<file path="config.mk">
export PLATFORM = ihp-sg13g2
export DESIGN_NAME = rom_seq_reader
export DESIGN_NICKNAME = d
export VERILOG_FILES = /design/src/rtl/rom_seq_reader.sv
export SDC_FILE = /design/constraint.sdc
export NUM_CORES = 1
export LEC_CHECK = 0
export ABC_AREA = 1
export BUFFER_PORTS_ARGS = -buffer_cell sg13g2_buf_2
export CORE_MARGIN = 24
export CORE_UTILIZATION = 54
export CTS_BUF_LIST = sg13g2_buf_8
export DETAILED_ROUTE_END_ITERATION = 16
export PLACE_DENSITY = 0.78
export REMOVE_ABC_BUFFERS = 1
export SETUP_SLACK_MARGIN = 0.3
export SYNTH_ARGS = -nofsm -noshare
export SYNTH_HDL_FRONTEND = slang
export SYNTH_SLANG_ARGS = --single-unit
</file>
<file path="constraint.sdc">
create_clock -name clk -period 1.2 [get_ports clk]
set_input_delay 0.06 -clock clk [delete_from_list [all_inputs] [get_ports clk]]
set_output_delay 0.06 -clock clk [all_outputs]
set_load 0.005 [all_outputs]
</file>
<file path="src/rtl/rom_seq_reader.sv">
// rom_seq_reader: upstream master for rom_ctrl. Walks a contiguous ROM address
// range, captures the registered read data into a small FIFO and presents it as
// a valid/ready stream. Reads are only issued when the FIFO is guaranteed to
// have room for them, so backpressure never drops a ROM word.
//
// Stream handshake: a word transfers on every clk edge where out_valid and
// out_ready are both 1; once out_valid is 1, out_data/out_last stay stable
// until that transfer happens, and out_valid never depends on out_ready.
module rom_seq_reader #(
   parameter int ADDR_W     = 8,
   parameter int DATA_W     = 8,
   parameter int FIFO_DEPTH = 4
) (
   input  logic              clk,
   input  logic              rst_n,
   input  logic              start,
   input  logic [ADDR_W-1:0] start_addr,
   input  logic [ADDR_W:0]   length,
   output logic              rom_en,
   output logic [ADDR_W-1:0] rom_addr,
   input  logic [DATA_W-1:0] rom_dout,
   output logic              out_valid,
   input  logic              out_ready,
   output logic [DATA_W-1:0] out_data,
   output logic              out_last,
   output logic              busy,
   output logic              done,
   output logic [1:0]        dbg_state
);

   localparam int PTR_W = $clog2(FIFO_DEPTH);
   localparam int CNT_W = PTR_W + 1;

   localparam logic [1:0] S_IDLE  = 2'd0;
   localparam logic [1:0] S_RUN   = 2'd1;
   localparam logic [1:0] S_DRAIN = 2'd2;

   localparam logic [ADDR_W:0] MAX_LEN = {1'b1, {ADDR_W{1'b0}}};

   logic [1:0]        state;
   logic [ADDR_W-1:0] addr;
   logic [ADDR_W:0]   remaining;
   logic [ADDR_W:0]   len_clamped;
   logic              rom_last;       // tag travelling with the issued read
   logic              inflight;
   logic              inflight_last;

   logic [DATA_W-1:0] data_mem [FIFO_DEPTH];
   logic              last_mem [FIFO_DEPTH];
   logic [PTR_W-1:0]  wr_ptr;
   logic [PTR_W-1:0]  rd_ptr;
   logic [CNT_W-1:0]  fifo_count;

   logic [CNT_W:0]    occupancy;
   logic              credit_ok;
   logic              issue;
   logic              push;
   logic              pop;

   // Credit check: words already buffered plus every read that will still land
   // (in flight now, or being issued this cycle) must leave a free slot.
   always_comb begin
      len_clamped = (length > MAX_LEN) ? MAX_LEN : length;
      occupancy   = {1'b0, fifo_count}
                  + {{CNT_W{1'b0}}, inflight}
                  + {{CNT_W{1'b0}}, rom_en};
      credit_ok   = occupancy < (CNT_W + 1)'(FIFO_DEPTH);
      issue       = (state == S_RUN) && (remaining != '0) && credit_ok;
      push        = inflight;
      pop         = out_valid && out_ready;
   end

   // Burst sequencer: IDLE issues the first read directly so rom_en follows start by one cycle.
   always_ff @(posedge clk or negedge rst_n) begin
      if (!rst_n) begin
         state     <= S_IDLE;
         addr      <= '0;
         remaining <= '0;
         rom_en    <= 1'b0;
         rom_addr  <= '0;
         rom_last  <= 1'b0;
         done      <= 1'b0;
      end else begin
         rom_en   <= 1'b0;
         rom_last <= 1'b0;
         done     <= 1'b0;
         case (state)
            S_IDLE: begin
               if (start) begin
                  if (len_clamped == '0) begin
                     done <= 1'b1;
                  end else begin
                     rom_en    <= 1'b1;
                     rom_addr  <= start_addr;
                     rom_last  <= (len_clamped == (ADDR_W + 1)'(1));
                     addr      <= start_addr + ADDR_W'(1);
                     remaining <= len_clamped - (ADDR_W + 1)'(1);
                     state     <= (len_clamped == (ADDR_W + 1)'(1)) ? S_DRAIN : S_RUN;
                  end
               end
            end
            S_RUN: begin
               if (issue) begin
                  rom_en    <= 1'b1;
                  rom_addr  <= addr;
                  rom_last  <= (remaining == (ADDR_W + 1)'(1));
                  addr      <= addr + ADDR_W'(1);
                  remaining <= remaining - (ADDR_W + 1)'(1);
                  if (remaining == (ADDR_W + 1)'(1)) state <= S_DRAIN;
               end
            end
            S_DRAIN: begin
               if ((fifo_count == '0) && !inflight && !rom_en) begin
                  done  <= 1'b1;
                  state <= S_IDLE;
               end
            end
            default: state <= S_IDLE;
         endcase
      end
   end

   // Read-data capture and output FIFO; a read issued last cycle lands now.
   always_ff @(posedge clk or negedge rst_n) begin
      if (!rst_n) begin
         inflight      <= 1'b0;
         inflight_last <= 1'b0;
         wr_ptr        <= '0;
         rd_ptr        <= '0;
         fifo_count    <= '0;
         for (int i = 0; i < FIFO_DEPTH; i++) begin
            data_mem[i] <= '0;
            last_mem[i] <= 1'b0;
         end
      end else begin
         inflight      <= rom_en;
         inflight_last <= rom_last;
         if (push) begin
            data_mem[wr_ptr] <= rom_dout;
            last_mem[wr_ptr] <= inflight_last;
            wr_ptr           <= wr_ptr + PTR_W'(1);
         end
         if (pop) rd_ptr <= rd_ptr + PTR_W'(1);
         case ({push, pop})
            2'b10:   fifo_count <= fifo_count + CNT_W'(1);
            2'b01:   fifo_count <= fifo_count - CNT_W'(1);
            default: fifo_count <= fifo_count;
         endcase
      end
   end

   // Stream outputs come straight from the FIFO head; zero when empty.
   always_comb begin
      out_valid = (fifo_count != '0);
      out_data  = out_valid ? data_mem[rd_ptr] : '0;
      out_last  = out_valid ? last_mem[rd_ptr] : 1'b0;
      busy      = (state != S_IDLE);
      dbg_state = state;
   end

endmodule

</file>
<file path="ihp-sg13g2_excerpts/config.mk">
# From ihp-sg13g2/config.mk (excerpt)
# The design's config.mk overrides what is set with ?=.
export DONT_USE_CELLS += \
sg13g2_lgcp_1 \
sg13g2_sighold \
sg13g2_slgcp_1 \
sg13g2_dfrbp_2
export MIN_ROUTING_LAYER    ?= Metal2
export MAX_ROUTING_LAYER    ?= Metal5
</file>
<file path="ihp-sg13g2_excerpts/tech.lef">
# From ihp-sg13g2/lef/sg13g2_tech.lef (excerpt)
LAYER Metal1
  TYPE ROUTING ;
  DIRECTION HORIZONTAL ;
  PITCH 0.42 ;
  WIDTH 0.16 ;
END Metal1
LAYER Metal2
  TYPE ROUTING ;
  DIRECTION VERTICAL ;
  PITCH 0.48 ;
  WIDTH 0.20 ;
END Metal2
LAYER Metal3
  TYPE ROUTING ;
  DIRECTION HORIZONTAL ;
  PITCH 0.42 ;
  WIDTH 0.20 ;
END Metal3
LAYER Metal4
  TYPE ROUTING ;
  DIRECTION VERTICAL ;
  PITCH 0.48 ;
  WIDTH 0.20 ;
END Metal4
LAYER Metal5
  TYPE ROUTING ;
  DIRECTION HORIZONTAL ;
  PITCH 0.42 ;
  WIDTH 0.20 ;
END Metal5
# From ihp-sg13g2/lef/sg13g2_stdcell.lef (excerpt)
SITE CoreSite
  CLASS CORE ;
  SIZE 0.48 BY 3.78 ;
END CoreSite
</file>
<file path="ihp-sg13g2_excerpts/setRC.tcl">
# From ihp-sg13g2/setRC.tcl (excerpt)
# kohm/um and pF/um, for estimates until the routed wires are extracted.
set_layer_rc -layer Metal2 -resistance 2.53519E-03 -capacitance 1.69121E-04
set_layer_rc -layer Metal3 -resistance 1.54329E-03 -capacitance 1.82832E-04
set_layer_rc -layer Metal4 -resistance 6.31424E-04 -capacitance 1.66454E-04
set_layer_rc -layer Metal5 -resistance 6.84051E-04 -capacitance 8.57431E-05
set_wire_rc -signal -resistance 2.07259E-03 -capacitance 1.73072E-04
set_wire_rc -clock -resistance 2.48603E-03 -capacitance 1.44812E-04
</file>
<file path="ihp-sg13g2_excerpts/cells.lib">
/* An excerpt, not the whole library; the values are those that the flow read. It holds, for a
   selection of cell families, the type with the most total area after synthesis. It also covers
   part of the worst setup path after layout. Some of that path's arcs have their delay table, in
   full. Further tables are examples, with their first few index points only. Everything else is
   left out. */
/* ihp-sg13g2/lib/sg13g2_stdcell_typ_1p20V_25C.lib */
library (sg13g2_stdcell_typ_1p20V_25C) {
  delay_model : table_lookup;
  capacitive_load_unit (1,pf);
  leakage_power_unit : "1pW";
  time_unit : "1ns";
  voltage_unit : "1V";
  nom_temperature : 25;
  nom_voltage : 1.2;
  operating_conditions (sg13g2_stdcell_typ_1p20V_25C) {
    process : 1;
    temperature : 25;
    voltage : 1.2;
  }
  power_lut_template (POWER_7x7ds1) {
    variable_1 : input_transition_time;
    variable_2 : total_output_net_capacitance;
  }
  lu_table_template (TIMING_DELAY_7x7ds1) {
    variable_1 : input_net_transition;
    variable_2 : total_output_net_capacitance;
  }
  power_lut_template (passive_POWER_7x1ds1) {
    variable_1 : input_transition_time;
  }
  cell (sg13g2_a21oi_2) {
    area : 14.5152;
    pin (Y) {
      direction : "output";
      function : "!((A1*A2)+B1)";
      max_capacitance : 0.6;
      timing () {
        related_pin : "A1";
        timing_sense : negative_unate;
        timing_type : combinational;
        cell_fall (TIMING_DELAY_7x7ds1) {
          index_1 ("0.0186, 0.0966, 0.174, 0.3294, 0.6408, 1.263, 2.5074");
          index_2 ("0.001, 0.0468, 0.078, 0.1296, 0.216, 0.36, 0.6");
          values ( \
            "0.0360945, 0.133629, 0.197825, 0.303535, 0.480483, 0.774502, 1.26474", \
            "0.0637239, 0.17566, 0.240317, 0.346135, 0.522742, 0.817585, 1.30751", \
            "0.0806653, 0.212489, 0.280869, 0.38807, 0.564745, 0.85905, 1.34941", \
            "0.103948, 0.270867, 0.350547, 0.467041, 0.647822, 0.942339, 1.43191", \
            "0.136403, 0.357858, 0.45845, 0.598073, 0.801582, 1.10925, 1.60085", \
            "0.179835, 0.48178, 0.614215, 0.795996, 1.04603, 1.40259, 1.93011", \
            "0.237309, 0.647697, 0.831107, 1.07427, 1.40553, 1.85557, 2.48591" \
          );
        }
      }
    }
    pin (A1) {
      direction : "input";
      capacitance : 0.00581304;
    }
    pin (A2) {
      direction : "input";
      capacitance : 0.00608028;
    }
    pin (B1) {
      direction : "input";
      capacitance : 0.00564011;
    }
  }
  cell (sg13g2_buf_1) {
    area : 7.2576;
    pin (X) {
      direction : "output";
      function : "A";
      max_capacitance : 0.3;
      timing () {
        related_pin : "A";
        timing_sense : positive_unate;
        timing_type : combinational;
        cell_rise (TIMING_DELAY_7x7ds1) {
          index_1 ("0.0186, 0.0966, 0.174, 0.3294, 0.6408, 1.263, 2.5074");
          index_2 ("0.001, 0.0234, 0.039, 0.0648, 0.108, 0.18, 0.3");
          values ( \
            "0.0497009, 0.115315, 0.158891, 0.230819, 0.350969, 0.551218, 0.884669", \
            "0.0829743, 0.149228, 0.192875, 0.26469, 0.385024, 0.585176, 0.91895", \
            "0.103788, 0.170779, 0.214343, 0.286279, 0.406452, 0.606907, 0.940268", \
            "0.132908, 0.202704, 0.246186, 0.317797, 0.437829, 0.63809, 0.971759", \
            "0.172056, 0.249008, 0.292117, 0.363637, 0.483223, 0.683356, 1.01661", \
            "0.224761, 0.315172, 0.358203, 0.429152, 0.5489, 0.747993, 1.08054", \
            "0.295565, 0.406667, 0.45348, 0.525325, 0.64542, 0.845755, 1.1786" \
          );
        }
      }
    }
    pin (A) {
      direction : "input";
      capacitance : 0.00226339;
    }
  }
  cell (sg13g2_dfrbpq_1) {
    area : 48.9888;
    cell_leakage_power : 510.516;
    pin (Q) {
      direction : "output";
      function : "IQ";
      max_capacitance : 0.3;
    }
    pin (CLK) {
      direction : "input";
      capacitance : 0.00276968;
      internal_power () {
        rise_power (passive_POWER_7x1ds1) {
          index_1 ("0.0186, 0.0966, 0.174");
          values ( \
            "0.0110468, 0.0106605, 0.0106869" \
          );
        }
      }
    }
    pin (D) {
      direction : "input";
      capacitance : 0.00141962;
    }
    pin (RESET_B) {
      direction : "input";
      capacitance : 0.00508666;
    }
    ff (IQ,IQN) {
      clear : "RESET_B'";
      clocked_on : "CLK";
      next_state : "D";
    }
  }
  cell (sg13g2_nand2_1) {
    area : 7.2576;
    cell_leakage_power : 81.2456;
    pin (Y) {
      direction : "output";
      function : "!(A*B)";
      max_capacitance : 0.3;
    }
    pin (A) {
      direction : "input";
      capacitance : 0.00288593;
    }
    pin (B) {
      direction : "input";
      capacitance : 0.00297812;
    }
  }
  cell (sg13g2_nor2_2) {
    area : 10.8864;
    pin (Y) {
      direction : "output";
      function : "!(A+B)";
      max_capacitance : 0.3;
      timing () {
        related_pin : "B";
        timing_sense : negative_unate;
        timing_type : combinational;
        cell_rise (TIMING_DELAY_7x7ds1) {
          index_1 ("0.0186, 0.0966, 0.174, 0.3294, 0.6408, 1.263, 2.5074");
          index_2 ("0.001, 0.0234, 0.039, 0.0648, 0.108, 0.18, 0.3");
          values ( \
            "0.0310609, 0.0993172, 0.144975, 0.219761, 0.344584, 0.552478, 0.899323", \
            "0.0515849, 0.133242, 0.179925, 0.255235, 0.380412, 0.588677, 0.935714", \
            "0.062146, 0.161613, 0.212425, 0.289809, 0.415365, 0.623506, 0.970105", \
            "0.0767924, 0.204997, 0.266687, 0.354271, 0.486423, 0.696637, 1.04305", \
            "0.0960221, 0.26652, 0.346924, 0.456857, 0.612191, 0.839146, 1.19266", \
            "0.121341, 0.34647, 0.454533, 0.599503, 0.797765, 1.07213, 1.46405", \
            "0.153764, 0.45101, 0.594452, 0.790402, 1.05603, 1.41106, 1.90204" \
          );
        }
      }
    }
    pin (A) {
      direction : "input";
      capacitance : 0.00580332;
    }
    pin (B) {
      direction : "input";
      capacitance : 0.00560432;
    }
  }
  cell (sg13g2_o21ai_1) {
    area : 9.072;
    cell_leakage_power : 126.64;
    pin (Y) {
      direction : "output";
      function : "!((A1+A2)*B1)";
      max_capacitance : 0.3;
      internal_power () {
        related_pin : "B1";
        rise_power (POWER_7x7ds1) {
          index_1 ("0.0186, 0.0966, 0.174");
          index_2 ("0.001, 0.0234, 0.039");
          values ( \
            "0.00172614, 0.00224959, 0.00224182", \
            "0.00156982, 0.00200902, 0.00204874", \
            "0.00172095, 0.00186158, 0.00200056" \
          );
        }
      }
    }
    pin (A1) {
      direction : "input";
      capacitance : 0.00337155;
    }
    pin (A2) {
      direction : "input";
      capacitance : 0.0033406;
    }
    pin (B1) {
      direction : "input";
      capacitance : 0.00320963;
    }
  }
}
</file>
# [The excerpt's cells in the synthesized netlist]
[synth_cell_usage] cell="dfrbpq_1" n=75 total_area_um2=3674.2
[synth_cell_usage] cell="o21ai_1" n=79 total_area_um2=716.7
[synth_cell_usage] cell="nand2_1" n=86 total_area_um2=624.2
[synth_cell_usage] cell="buf_1" n=15 total_area_um2=108.9
[synth_cell_usage] cell="nor2_2" n=4 total_area_um2=43.5
[synth_cell_usage] cell="a21oi_2" n=1 total_area_um2=14.5
[synth_cell_usage] cell="other types (24)" n=224 total_area_um2=1999.4
[synth_cell_usage] cell="all cells" n=484 total_area_um2=7181.3

# [Slew, load and delay along the final worst setup path]
# Extracted parasitics: loads include the wires, and delays are computed at the effective capacitance, not at the whole load.
[layout_launch] path_type="register -> register" launch_clk_at_ns=0.2248
[layout_arcs] cell="dfrbpq_2" pins="CLK -> Q" edge_in_out="rise -> fall" input_wire_delay_ns=0.0000 input_transition_ns=0.0290 output_load_pF=0.0165 arc_delay_ns=0.1928 out_arrival_ns=0.4176
[layout_arcs] cell="nand2_1" pins="B -> Y" edge_in_out="fall -> rise" input_wire_delay_ns=0.0001 input_transition_ns=0.0380 output_load_pF=0.0104 arc_delay_ns=0.0616 out_arrival_ns=0.4792
[layout_arcs] cell="o21ai_1" pins="A1 -> Y" edge_in_out="rise -> fall" input_wire_delay_ns=0.0001 input_transition_ns=0.0565 output_load_pF=0.0064 arc_delay_ns=0.0832 out_arrival_ns=0.5625
[layout_arcs] cell="nor2b_2" pins="A -> Y" edge_in_out="fall -> rise" input_wire_delay_ns=0.0000 input_transition_ns=0.0582 output_load_pF=0.0172 arc_delay_ns=0.0920 out_arrival_ns=0.6546
[layout_arcs] cell="a21oi_2" pins="A1 -> Y" edge_in_out="rise -> fall" input_wire_delay_ns=0.0004 input_transition_ns=0.0907 output_load_pF=0.0074 arc_delay_ns=0.0771 out_arrival_ns=0.7320
[layout_arcs] cell="nor2_2" pins="B -> Y" edge_in_out="fall -> rise" input_wire_delay_ns=0.0001 input_transition_ns=0.0521 output_load_pF=0.0136 arc_delay_ns=0.0815 out_arrival_ns=0.8136
[layout_arcs] cell="buf_1" pins="A -> X" edge_in_out="rise -> rise" input_wire_delay_ns=0.0001 input_transition_ns=0.0758 output_load_pF=0.0066 arc_delay_ns=0.0906 out_arrival_ns=0.9043
[layout_arcs] cell="nand2_2" pins="A -> Y" edge_in_out="rise -> fall" input_wire_delay_ns=0.0001 input_transition_ns=0.0375 output_load_pF=0.0096 arc_delay_ns=0.0526 out_arrival_ns=0.9570
[layout_arcs] cell="nor2_2" pins="B -> Y" edge_in_out="fall -> rise" input_wire_delay_ns=0.0000 input_transition_ns=0.0426 output_load_pF=0.0127 arc_delay_ns=0.0751 out_arrival_ns=1.0321
[layout_arcs] cell="buf_8" pins="A -> X" edge_in_out="rise -> rise" input_wire_delay_ns=0.0000 input_transition_ns=0.0728 output_load_pF=0.0422 arc_delay_ns=0.0979 out_arrival_ns=1.1300
[layout_arcs] cell="buf_1" pins="A -> X" edge_in_out="rise -> rise" input_wire_delay_ns=0.0009 input_transition_ns=0.0353 output_load_pF=0.0080 arc_delay_ns=0.0774 out_arrival_ns=1.2084
[layout_arcs] cell="nand2_1" pins="B -> Y" edge_in_out="rise -> fall" input_wire_delay_ns=0.0001 input_transition_ns=0.0418 output_load_pF=0.0056 arc_delay_ns=0.0625 out_arrival_ns=1.2710
[layout_arcs] cell="o21ai_1" pins="B1 -> Y" edge_in_out="fall -> rise" input_wire_delay_ns=0.0000 input_transition_ns=0.0541 output_load_pF=0.0050 arc_delay_ns=0.0525 out_arrival_ns=1.3235
[layout_capture] t_arrival_ns=1.3236 required_ns=1.2925 path_slack_ns=-0.0310

==> flow_summary.ini <==
[status]
status = finished, violations left
failed_checks = max-fanout violations, negative setup slack

[yosys]
synth_ff_type = dfrbpq_1
synth-seq-area-share = 0.5116
ys_seq_elements = 75
syn_inst = 484
syn_area_per_cell_sq_um = 14.84
yosysWarnings = 1
syn_area_sq_mm = 0.007181
yosysUniqueCellTypes = 30

[floorplanning]
initial_core_util = 0.5687
dieArea_sq_mm = 0.02667
die-height_um = 163.3
tap_cells = 0
die_w_um = 163.3
io_pins = 52
rows = 29
core-area_sq_mm = 0.01263

[setup_path]
cp.buffers_inverters = 3
crit_slowest_cell = dfrbpq_2
cp_data_arrival_time_ns = 1.32
max_stage_delay_ns = 0.19
cp_cell_sequence = nand2_1, o21ai_1, nor2b_2, a21oi_2, nor2_2, buf_1, nand2_2, nor2_2, buf_8, buf_1, nand2_1, o21ai_1
critPathKind = reg -> reg
cp_top_family = simple AND/OR/NAND/NOR gates
path_max_fanout = 4
end_kind = register
critPathRequiredTime_ns = 1.29
crit_path_start_kind = register

[place]
hpwl_um = 10570
io_buffers = 51
place.gp.congestion = 0.5170
placed_area_sq_mm = 0.007987

[grt]
antenna_found_initial = 0
grt_pass1_vias = 3732
gr-total-overflow = 0
grt_pass1_wl_um = 23090
grtUsageTotal = 0.07583
grt_max_degree = 17

[pwr]
p_int_mw = 9.291
p_sw_frac = 0.3066
max-vdd-ir-drop_uv = 17730
power_leakage_nw = 271.3
power_frac_clock = 0.128
pwr_density_cell_mw_per_mm2 = 1357
power_mw = 13.40
switchingPower_mw = 4.108
power_frac_comb = 0.459
p_seq_frac = 0.413

[detailed_routing]
dr.pass1.iters = 4
num_vias = 3988
ant_nets = 0
drt_wl_total_um = 16550
wl_metal2_um = 9436
drtIter0Drc = 382
wl_metal4_um = 934
vias_per_cell = 6.070
post_drt_wl_per_cell_um = 25.19
wl_metal3_um = 6178
remaining_drc_errors = 0

[clocking]
clk_pin_slew_ns = 0.03
cts_tree = built
clk_latency_ns = 0.23
htreeDepth = 4
clockBufferDepth = 2
cts_buffers = 17
cts_sinks = 75
ctsHoldBuffers = 0
cts_root_buf = buf_8

[finish]
layout_common_cells = o21ai_1 (79), buf_2 (73), nand2_1 (63), buf_1 (63), dfrbpq_1 (62)
design_area_sq_mm = 0.009874
syn2layout_area_growth_pct = 37.49
final_common_cell = o21ai_1
diodes = 0
drive_gt1_frac = 0.3379
nNetsFinal = 683

[run]
drv_cap = 0

[timing]
report.final.slew_viol_count = 0
worstMarginPinSlew_ns = 0.2288
fin_setup_tns_ns = -0.1137
clock.fmax_ghz = 0.8123
hold_violations = 0
holdWs_ns = 0.05195
fin_crit_ns = 1.231
rsz0062_at_grt = true
setup_viol = 7
drv_fanout = 1
period_share = 1.026
setup_ws_ns = -0.03104
finClkSkew_ns = 0.003141
slew_headroom = 0.9088

[hold_path]
hp-class = in -> reg
layout make-up:
cell class | instances | area [sq um]
flip-flops and latches | 75 | 3698
multi-input cells | 329 | 3181
clock buffers | 17 | 401.0
inverters | 56 | 359.3
fillers | 479 | 2754
repair buffers | 175 | 2208
clock inverters | 5 | 27.22
routing by layer:
metal | share of wire | vias up | global-route usage
Metal1 | - | 1981 | -
Metal2 | 0.57 | 1832 | 0.2081
Metal3 | 0.37 | 175 | 0.1038
Metal4 | 0.056 | 0 | 0.003582
Metal5 | 0 | - | 0
worst min-delay path, stage by stage:
cell and delay (ns):
buf_2 0.07, nand4_1 0.05, o21ai_1 0.05
synthesized netlist by cell type, drive strengths merged (3+ instances only):
cell type   n  area [sq um]
a21o        3         38.10
a21oi      36         332.0
a22oi       3         32.55
buf        24         264.9
dfrbpq     75          3674
inv        56         312.1
nand2      92         689.5
nand2b     25         226.8
nand3      23         208.7
nand4       3         32.66
nor2       36         275.8
nor2b       4         36.29
nor3        5         52.62
nor4        4         54.43
o21ai      79         716.7
xnor2      10         145.2
xor2        3         43.55
flip-flops by register name, summed over array words and instances (netlist names):
register / cells
addr: 8
data_mem: 32
dbg_state: 2
done: 1
fifo_count: 3
inflight: 1
inflight_last: 1
last_mem: 4
rd_ptr: 2
remaining: 9
rom_addr: 8
rom_en: 1
rom_last: 1
wr_ptr: 2
kinds of logic (layout without fill, tap and decap cells):
group	after synthesis	in the layout	synth area share
AOI/OAI and AO/OA	122	122	0.1579
xor gates and xnor gates	13	13	0.02628
buffers and inverters	80	253	0.08034
DFF	75	75	0.5116
muxes	1	1	0.002527
and+or+nand+nor	193	193	0.2213
path summary, 6_finish.rpt:
| kind | start | endpoint | slack (ns) | cells past startpoint |
|---|---|---|---|---|
| worst min-delay path | start | rom_last | 0.05 | 3 |
| worst max-delay path | fifo_count[1] | remaining[6] | -0.03 | 12 |
| worst max register to register | fifo_count[1] | remaining[6] | -0.03 | 12 |
| min in group asynchronous | rst_n | data_mem[21] | 0.08 | 1 |
| worst min register to register | rom_last | inflight_last | 0.20 | 0 |
| max in group asynchronous | rst_n | rom_addr[0] | 0.70 | 3 |
what timing repair did:
item | in CTS | in global routing
cloned | 0 | 0
resized for setup | 93 | 80
pin swaps | 37 | 28
endpoints found under the hold margin | 0 | 0
setup endpoints to repair | 71 | 74
setup buffers | 31 | 24
power groups by stage:
| stage | clock [mW] | sequential, mW | combinational (mW) |
|---|---|---|---|
| finish | 1.71 | 5.54 | 6.15 |
| global route | 1.83 | 5.62 | 6.65 |
| CTS | 1.73 | 5.49 | 4.78 |
| detailed placement | 0 | 5.47 | 3.87 |
| global placement | 0 | 5.43 | 3.73 |
| floorplan | 0 | 5.38 | 2.22 |
stage by stage:
| step | worst slack [ns] | util | cells |
|---|---|---|---|
| floorplan | -0.5161 | - | 460 |
| global placement | 0.01570 | 0.6325 | 580 |
| detailed placement | -0.03888 | 0.6325 | 580 |
| CTS | 0.03605 | 0.7194 | 633 |
| global route | -0.1282 | 0.7819 | 657 |
| finish | -0.03104 | 0.7819 | 657 |
(Power assumes the default switching activity.)
